`src/rtl/axis_checker_pkg.sv`:
```
// rtl/axis_checker_pkg.sv - shared types for the AXI-Stream golden-compare checker
//
// Purpose : FSM state encoding and status record types used by axis_stream_checker.
// Ports   : none (package).
package axis_checker_pkg;

    typedef enum logic [1:0] {
        ST_IDLE = 2'd0,
        ST_RUN  = 2'd1,
        ST_DONE = 2'd2
    } checker_state_e;

    localparam int STATUS_CNT_WIDTH = 32;

    // Flag portion of the status; kept registered inside the checker.
    typedef struct packed {
        logic busy;
        logic finished;
        logic failed;
        logic length_error;
        logic timeout;
    } status_flags_t;

    // Full status snapshot at the default counter width, for consumers
    // that want to carry the whole result as one record.
    typedef struct packed {
        status_flags_t                flags;
        logic [STATUS_CNT_WIDTH-1:0]  word_count;
        logic [STATUS_CNT_WIDTH-1:0]  mismatch_count;
        logic [STATUS_CNT_WIDTH-1:0]  first_mismatch_idx;
    } status_t;

endpackage

```
`src/rtl/checker_watchdog.sv`:
```
// rtl/checker_watchdog.sv - idle-cycle watchdog for the stream checker
//
// Purpose : counts consecutive enabled cycles and flags expiry on the
//           TIMEOUT_CYCLES-th one.
// Ports   : clk, rst_n (sync, active-low)
//           clear   - restart the idle count (wins over enable)
//           enable  - this cycle is an idle cycle
//           expired - this idle cycle is the TIMEOUT_CYCLES-th in a row
module checker_watchdog
    import axis_checker_pkg::*;
#(
    parameter int CNT_WIDTH      = 32,
    parameter int TIMEOUT_CYCLES = 220000
) (
    input  logic clk,
    input  logic rst_n,
    input  logic clear,
    input  logic enable,
    output logic expired
);

    localparam logic [CNT_WIDTH-1:0] LIMIT_M1 = CNT_WIDTH'(TIMEOUT_CYCLES - 1);

    logic [CNT_WIDTH-1:0] idle_cnt;

    always_ff @(posedge clk) begin
        if (!rst_n || clear) begin
            idle_cnt <= '0;
        end else if (enable) begin
            idle_cnt <= idle_cnt + 1'b1;
        end
    end

    // Combinational so the owner can register its timeout flag on the same
    // edge that completes the idle window.
    assign expired = enable && (idle_cnt == LIMIT_M1);

endmodule

```
`config.mk`:
```
export PLATFORM = ihp-sg13g2
export DESIGN_NAME = checker_watchdog
export DESIGN_NICKNAME = d
export VERILOG_FILES = /design/src/rtl/axis_checker_pkg.sv /design/src/rtl/checker_watchdog.sv
export SDC_FILE = /design/constraint.sdc
export NUM_CORES = 1
export LEC_CHECK = 0
export BUFFER_PORTS_ARGS = -buffer_cell sg13g2_buf_2
export CAP_MARGIN = 10
export CORE_UTILIZATION = 40
export CTS_CLUSTER_DIAMETER = 80
export DETAILED_ROUTE_END_ITERATION = 10
export MAX_ROUTING_LAYER = Metal4
export SETUP_SLACK_MARGIN = 0.5
export SKIP_CTS_REPAIR_TIMING = 1
export SYNTH_ARGS = -nofsm -noshare
export SYNTH_HDL_FRONTEND = slang
export SYNTH_SLANG_ARGS = --single-unit
```
`constraint.sdc`:
```
create_clock -name clk -period 1.4 [get_ports clk]
set_input_delay 0.14 -clock clk [delete_from_list [all_inputs] [get_ports clk]]
set_output_delay 0.14 -clock clk [all_outputs]
set_load 0.03 [all_outputs]
```
**Yosys cells after proc, flatten, opt, wreduce, memory -nomap -nowiden**

Cells that the tools add are included.

- $add $sub $neg: 1
- Equal/unequal tests: 1
- Reduce and logical (&&, ||, !) cells: 3

Operators by type and width:

| cell | number |
|---|---|
| adder 32 x 1 -> 32 bit, second input constant | 1 |
| equality test 32 x 18 -> 1 bit, second input constant | 1 |
| logical AND 1 bit | 1 |
| zero test 1 bit | 1 |
| logical OR 1 bit | 1 |

- Flip-flop bits (word level): 32
- Bits of input ports: 4
- Output and inout bits: 1
- Word-level logic and storage cells: 6

**Depth between registers and ports, before layout**

Gate-level depths: netlist (run 1).

- Depth after elaboration: 2
- Gate-level depth with buffers: 7
- Gate-level depth less buffers: 4

**Worst setup path before layout (run 1)**

No wires, ideal clock.

- Kind: register to output
- Start: reg idle_cnt[0]
- End: out expired
- Arrival: 1,086 ps
- Slack: 174 ps
- Stages on the path, launching flop included: 7
- Buffers on the path: 3
- Cell sequence: dfrbpq_1 and4_1 buf_2 nand4_1 buf_4 buf_4 nor3_1

- Word-level cells in the longest chain between the ends: 2

RTL lines:

| item | RTL line | RTL |
|---|---|---|
| from (decl) | checker_watchdog.sv:24 | `logic [CNT_WIDTH-1:0] idle_cnt;` |
| from (signal assigned) | checker_watchdog.sv:30 | `idle_cnt <= idle_cnt + 1'b1;` |
| equality test 32 x 18 -> 1 bit | checker_watchdog.sv:36 | `assign expired = enable && (idle_cnt == LIMIT_M1);` |
| logical AND 1 bit | checker_watchdog.sv:36 |  |
| to (decl) | checker_watchdog.sv:19 | `output logic expired` |

Every way passes these cells.

**Worst setup path in the final report (run 1)**

- Start: reg idle_cnt[2]
- End: reg idle_cnt[28]

- Word-level cells in the longest chain between the ends: 1

RTL lines:

| item | RTL line |
|---|---|
| adder 32 x 1 -> 32 bit | checker_watchdog.sv:30 |

Every way passes these cells.
A chain may end at the register's enable or synchronous reset.

==> impl_metrics.tcl, run 1 <==
set metrics [dict create \
    status "finished clean" \
    antenna_found_initial 0 \
    wl_um 5240 \
    dr.pass1.iters 4 \
    synth_compound_area_frac 0.0386 \
    netlist_area_um2 3380 \
    period_minus_slack_ns 1.37 \
    cts.sinks 32 \
    die_area_um2 16100 \
    yosys.area.top_type "dfrbpq_1" \
    nNetsFinal 271 \
    coreArea_um2 7970 \
    grt_pass1_wl_um 8100 \
    synth_warnings 1 \
    tns_ns 0 \
    ir_drop_mv 10.5 \
    required_ns 1.51 \
    power_density_nw_per_um2 428 \
    leakagePower_nw 253 \
    slowest_stage "dfrbpq_2" \
    maxSlewViolCount 0 \
    synth-main-ff-cell "dfrbpq_1" \
    grt_pass1_vias 1511 \
    reg_top3 "idle_cnt: 32 flops" \
    synth-simple-area-share 0.321 \
    clock_skew_ns 0.00495 \
    vias_per_cell 5.48 \
    cpPeakStageDelay_ns 0.20 \
    fin_hold_ws_ns 0.134 \
    overflow 0 \
    cts_tree "built" \
    ys_top_cells_by_area "dfrbpq_1, mux2_1, nor2_1, and2_1, nand4_1" \
    timing.slew.headroom 0.863 \
    finalCritPeriodShare 0.978 \
    max-clock-path-buffers 2 \
    clk_pin_slew_worst_paths_ns 0.04 \
    path_cells "and4_1 -> nand4_1 -> buf_2 -> buf_1 -> buf_8 -> buf_8 -> nor4_2 -> mux2_1" \
    start_kind "flop" \
    drc 0 \
    drtIter0Drc 49 \
    pin_count 5 \
    fp.dieW_um 127 \
    grt.total_usage 0.0645 \
    ys_seq_elements 32 \
    final-hold-violation-count 0 \
    die_y_um 127 \
    crit_path_end_kind "flop" \
    synth_xor_area_frac 0.0429 \
    path_max_fanout 7 \
    dp_cells 245 \
    largest_reg_flops 32 \
    rsz0062_at_grt "true" \
    syn_area_per_cell_um2 16.7 \
    drv_cap 0 \
    synth_comb_area_leader "simple AND/OR/NAND/NOR gates" \
    finalSetupViolCount 0 \
    ant_nets 0 \
    fin_total_pwr_w 0.00180 \
    io_buffers 4 \
    hold_class "in2reg" \
    synth_top_cell_area_share 0.464 \
    critical_path_arrival_ns 1.48 \
    layout_common_cells "tiehi, nor2_1, buf_1" \
    grt_start_max_net_pins 9 \
    tightest_slew_ns 0.344 \
    clockRootBuffer "buf_4" \
    antenna_cells 0 \
    gp_congestion 0.570 \
    largest_register "idle_cnt" \
    rows 23 \
    synthCells 203 \
    cts_htree_levels 3 \
    max_freq_ghz 0.730 \
    cts-buffers-inserted 9 \
    crit_top_cell "buf_8" \
    yosysSeqAreaShare 0.464 \
    ys_types 28 \
    syn_to_final_growth_pct 24.2 \
    final_common_cell "tiehi" \
    synth_mux_area_frac 0.0805 \
    drv_fanout 0 \
    crit_type "reg2reg" \
    stdcell_count 272 \
    n_tap_cell 0 \
    vias 1490 \
    wire_per_inst_um 19.3 \
    placed_area_um2 3730 \
    clock_latency_ns 0.22 \
    dpl.hpwl_um 3650 \
    final_cell_area_um2 4200 \
    start_util 0.424 \
    layout-drive-gt1-share 0.195 \
]
[layout make-up]
type	instances	area, um^2
fillers	455	3770
multi-input cells	150	1750
flip-flops and latches	32	1590
repair buffers	34	408
tie cells	32	232
clock buffers	16	181
inverters	8	43.5
[metal layers]
layer   GRT usage  up-vias  routed length, um
Metal1          -      838                  -
Metal3     0.0836       16               2400
Metal4          0        0                 88
Metal2      0.104      636               2750
Metal5          -        -                  0
[stage by stage]
stage | utilization | worst slack [ns]
4_1_cts | 0.491 | -0.127
5_1_grt | 0.527 | -0.0615
6_report | 0.527 | 0.0306
3_5_place_dp | 0.468 | 0.0972
3_3_place_gp | 0.468 | 0.122
2_1_floorplan | - | 0.250
[worst max-delay path, delay by kind of cell, from the launching register on]
kind,cells,cell delay [ns]
flops,1,0.20
buf+inv,4,0.39
simple gates,3,0.46
mux,1,0.18
[kinds of logic after synthesis]
kind of cell | count (synthesis)
compound gates | 14
mux | 15
buf+inv | 20
flops | 32
simple gates | 111
other cells | 1
xor+xnor | 10
[cell usage after synthesis, types with 3 or more instances]
library cell and n:
buf_4 3, nor4_1 10, nand3_1 10, a21oi_1 7, nor2_1 29, nor4_2 4
xnor2_1 6, xor2_1 4, inv_1 8, mux2_1 15, buf_1 6, and2_1 14
nor3_1 9, nand4_1 10, or3_1 4, nand2_1 9, and4_1 4, o21ai_1 6
and3_1 3, dfrbpq_1 32
[where the power goes]
group	internal (W)	total, W	switching [W]
Sequential	0.00124	0.00124	0.00000106
Combinational	0.0000106	0.0000398	0.0000291
Clock	0.000291	0.000520	0.000229
Total	0.00154	0.00180	0.000259
[path summary, 6_finish.rpt]
path / slack [ns] / startpoint / depth (start not counted) / endpoint
worst max register to register: 0.03 / idle_cnt[2] / 8 / idle_cnt[28]
worst min-delay path: 0.13 / enable / 3 / idle_cnt[0]
worst max-delay path: 0.03 / idle_cnt[2] / 8 / idle_cnt[28]
worst min register to register: 0.34 / idle_cnt[1] / 2 / idle_cnt[1]
Note: power is estimated with default switching activity, not from simulation.
==> run 2: changes to the inputs <==
HOLD_SLACK_MARGIN = 0.15   (was unset)
==> run 2 against run 1 <==
Effect of this change:
- largest cell class unchanged
- die area unchanged
- clock skew about the same
- power increased by 0.16%
- utilization increased by 0.20 points
- routed wire length about the same
==> impl_metrics.tcl, run 2 (synthesis gave the netlist of run 1 again) <==
set metrics [dict create \
    status "finished clean" \
    grt_pass1_wl_um 8100 \
    die_y_um 127 \
    cts_tree "built" \
    dr.pass1.iters 4 \
    reg2reg_depth 8 \
    max-clock-path-buffers 2 \
    start_util 0.424 \
    final_common_cell "tiehi" \
    overflow 0 \
    io_buffers 4 \
    grt_pass1_vias 1511 \
    critical_path_arrival_ns 1.48 \
    maxSlewViolCount 0 \
    slowest_stage "dfrbpq_1" \
    wl_um 5240 \
    path_cells "and4_1 -> nand4_1 -> buf_2 -> buf_1 -> buf_8 -> buf_8 -> nor4_2 -> mux2_1" \
    cpPeakStageDelay_ns 0.23 \
    antenna_found_initial 0 \
    crit_type "reg2reg" \
    holdPathStages 4 \
    cts.sinks 32 \
    layout_common_cells "tiehi, nor2_1, buf_1" \
    fin_total_pwr_w 0.00180 \
    leakagePower_nw 252 \
    clk_pin_slew_worst_paths_ns 0.04 \
    coreArea_um2 7970 \
    cts-buffers-inserted 9 \
    finalCritPeriodShare 0.981 \
    drv_fanout 0 \
    timing.slew.headroom 0.863 \
    rsz0062_at_grt "true" \
    reg_top3 "idle_cnt: 32 flops" \
    syn_to_final_growth_pct 24.7 \
    critical_path_buf_inv_count 4 \
    fp.dieW_um 127 \
    multi_input_area_um2 1750 \
    finalSetupViolCount 0 \
    start_kind "flop" \
    clock_latency_ns 0.22 \
    clockRootBuffer "buf_4" \
    pin_count 5 \
    tightest_slew_ns 0.344 \
    ant_nets 0 \
    cts_htree_levels 3 \
    drc 0 \
    fin_util 0.529 \
    die_area_um2 16100 \
    nNetsFinal 272 \
    r2r-start "idle_cnt[9]" \
    grt.total_usage 0.0645 \
    crit_family "simple AND/OR/NAND/NOR gates" \
    layout-drive-gt1-share 0.194 \
    crit_top_cell "buf_8" \
    rows 23 \
    antenna_cells 0 \
    final-hold-violation-count 0 \
    regToRegEndpoint "idle_cnt[28]" \
    ir_drop_mv 10.5 \
    clock_skew_ns 0.00495 \
    drv_cap 0 \
    vias 1495 \
    grt_start_max_net_pins 9 \
    hold_class "in2reg" \
    path_max_fanout 7 \
    period_minus_slack_ns 1.37 \
    drtIter0Drc 38 \
    vias_per_cell 5.48 \
    worstHoldStart "enable" \
    wire_per_inst_um 19.2 \
    required_ns 1.51 \
    largest_register "idle_cnt" \
    largest_reg_flops 32 \
    max_freq_ghz 0.728 \
    reg2reg_slack_ns 0.03 \
    dpl.hpwl_um 3650 \
    crit_path_end_kind "flop" \
    power_density_nw_per_um2 427 \
    fillers 455 \
    holdPathEnd "idle_cnt[1]" \
    n_tap_cell 0 \
    seq_area_um2 1590 \
    gp_congestion 0.570 \
]
-- run 2: layer usage --
layer / vias to the layer above / part of all wire / GRT usage / routed length (um)
Metal5: - / 0 / - / 0
Metal4: 0 / 0.017 / 0 / 88
Metal3: 16 / 0.46 / 0.0836 / 2410
Metal2: 639 / 0.52 / 0.104 / 2750
Metal1: 840 / - / - / -
-- run 2: worst max-delay path by stage --
stage,from,end,slack [ns],depth (start not counted)
global placement,idle_cnt[8],idle_cnt[31],0.12,6
finish,idle_cnt[9],idle_cnt[28],0.03,8
global route,idle_cnt[2],idle_cnt[28],-0.06,8
CTS,idle_cnt[8],expired,-0.13,7
floorplan,idle_cnt[0],idle_cnt[21],0.25,7
detailed placement,idle_cnt[8],idle_cnt[29],0.1,6
-- run 2: cell type report --
| class | instances | share of cell area |
|---|---|---|
| multi-input combinational | 150 | 0.415 |
| sequential | 32 | 0.376 |
| timing repair buffer | 35 | 0.101 |
| tie | 32 | 0.0551 |
| clock buffer | 16 | 0.0430 |
| inverter | 8 | 0.0103 |
-- run 2: worst register-to-register path, stage by stage, from the launching register on --
cell and delay [ns]:
dfrbpq_1 0.23, and4_1 0.17, nand4_1 0.12, buf_2 0.12
buf_1 0.10, buf_8 0.09, buf_8 0.09, nor4_2 0.15
mux2_1 0.18
-- run 2: power breakdown --
| group | internal, W | switching [W] |
|---|---|---|
| Combinational | 0.0000121 | 0.0000294 |
| Sequential | 0.00124 | 0.00000105 |
| Clock | 0.000291 | 0.000230 |
-- run 2: metrics by stage --
| stage | std cells | instance area, um^2 | hold slack, ns | setup TNS, ns | worst slack [ns] |
|---|---|---|---|---|---|
| 5_1_grt | 273 | 4220 | 0.156 | -0.156 | -0.0615 |
| 3_3_place_gp | 245 | 3730 | 0.319 | 0 | 0.122 |
| 3_5_place_dp | 245 | 3730 | 0.325 | 0 | 0.0972 |
| 2_1_floorplan | 234 | 3680 | 0.262 | 0 | 0.250 |
| 6_report | 273 | 4220 | 0.174 | 0 | 0.0263 |
| 4_1_cts | 261 | 3910 | 0.123 | -0.127 | -0.127 |
==> run 3: changes to the inputs <==
CORE_UTILIZATION = 45   (was 40)
clock period = 1.59 ns   (was 1.4 ns; I/O delays follow)
==> run 3 against run 2 <==
Effect of this change:
- non-clock buffer count up 10
- critical path depth decreased by 2
- cell count is 3.3% higher
- hold slack got worse by 0.0088 ns
- combinational power down 18%
- die area decreased by 8.1%
- critical path type is now reg2out
- critical endpoint is now expired
- largest cell class unchanged
==> impl_metrics.tcl, run 3 (synthesis gave the netlist of run 1 again) <==
set metrics [dict create \
    drv_fanout 0 \
    layout_common_cells "buf_1, tiehi, nor2_1" \
    holdPathStages 3 \
    clockRootBuffer "buf_4" \
    crit_type "reg2out" \
    drc 0 \
    maxSlewViolCount 0 \
    io_buffers 4 \
    rsz0062_at_grt "true" \
    die_area_um2 14800 \
    coreArea_um2 7190 \
    tightest_slew_ns 0.304 \
    placed_area_um2 3690 \
    drtIter0Drc 62 \
    overflow 0 \
    largest_reg_flops 32 \
    final_cell_area_um2 4180 \
    antenna_found_initial 0 \
    fp.dieW_um 122 \
    power_density_nw_per_um2 378 \
    antenna_cells 0 \
    leakagePower_nw 199 \
    vias 1602 \
    vias_per_cell 5.68 \
    critical_path_arrival_ns 1.15 \
    max_freq_ghz 0.763 \
    wire_per_inst_um 20.0 \
    dpl.hpwl_um 3600 \
    dr.pass1.iters 4 \
    final-hold-violation-count 0 \
    cts_tree "built" \
    period_minus_slack_ns 1.31 \
    nNetsFinal 282 \
    timing.slew.headroom 0.879 \
    ant_nets 0 \
    cts.sinks 32 \
    pin_count 5 \
    required_ns 1.43 \
    clock_skew_ns 0.00631 \
    gp_congestion 0.552 \
    clock_latency_ns 0.22 \
    grt_pass1_vias 1512 \
    grt.total_usage 0.0749 \
    crit_path_end_kind "output pin" \
    finalSetupViolCount 0 \
    tns_ns 0 \
    start_kind "flop" \
    wl_um 5630 \
    fin_util 0.582 \
    syn_to_final_growth_pct 23.7 \
    drv_cap 0 \
    cts-buffers-inserted 9 \
    grt_start_max_net_pins 9 \
    die_y_um 122 \
    ir_drop_mv 2.60 \
    reg_top3 "idle_cnt: 32 flops" \
    layout-drive-gt1-share 0.209 \
    largest_register "idle_cnt" \
    reg2reg_depth 7 \
    status "finished clean" \
    finalCritPeriodShare 0.825 \
    start_util 0.471 \
    hold_class "in2reg" \
    grt_pass1_wl_um 8700 \
    max-clock-path-buffers 2 \
    path_max_fanout 5 \
    cts_htree_levels 3 \
    clk_pin_slew_worst_paths_ns 0.04 \
    final_common_cell "buf_1" \
    rows 22 \
    n_tap_cell 0 \
    fillers 422 \
]
-- run 3: cell types whose count changed in the layout (fill, tap and decap cells not counted), moves of 3 or more --
cell,change
dfrbpq_1,-4
nor3_2,-3
buf_8,-4
buf_2,+5
dfrbpq_2,+4
buf_1,+10
nor3_1,+3
-- run 3: stage by stage --
step                cells  worst slack, ns  total power [W]  hold slack (ns)
global placement      242            0.230          0.00114            0.331
global route          282            0.206          0.00163            0.153
finish                282            0.279          0.00158            0.165
floorplan             234            0.440          0.00113            0.281
detailed placement    242            0.204          0.00114            0.334
CTS                   257           0.0445          0.00159            0.160
-- run 3: worst max-delay path: stages (launching register included) --
cell and delay [ns]:
dfrbpq_2 0.21, and4_1 0.18, nand4_1 0.12, buf_2 0.12, buf_8 0.09, nor3_2 0.10
buf_8 0.11
-- run 3: final timing paths --
check,start,slack (ns),to
setup / recovery,idle_cnt[9],0.28,expired
hold / removal,enable,0.17,idle_cnt[0]
setup reg to reg,idle_cnt[9],0.29,idle_cnt[29]
hold reg to reg,idle_cnt[10],0.33,idle_cnt[10]
-- run 3: routing by layer --
layer	vias to the layer above	wire length, um	global-route usage
Metal2	711	3130	0.139
Metal4	0	123	0
Metal1	860	-	-
Metal5	-	0	-
Metal3	31	2370	0.0833
-- run 3: layout make-up --
cell class | count | area (um^2) | share of cell area
clock buffer | 15 | 174 | 0.0416
tie | 32 | 232 | 0.0555
inverter | 8 | 43.5 | 0.0104
multi-input combinational | 150 | 1750 | 0.418
timing repair buffer | 45 | 394 | 0.0941
sequential | 32 | 1590 | 0.381
-- run 3: power breakdown --
part           switching, W  internal (W)
combinational     0.0000253    0.00000871
sequential       0.00000129       0.00109
clock              0.000206      0.000249
total              0.000232       0.00135
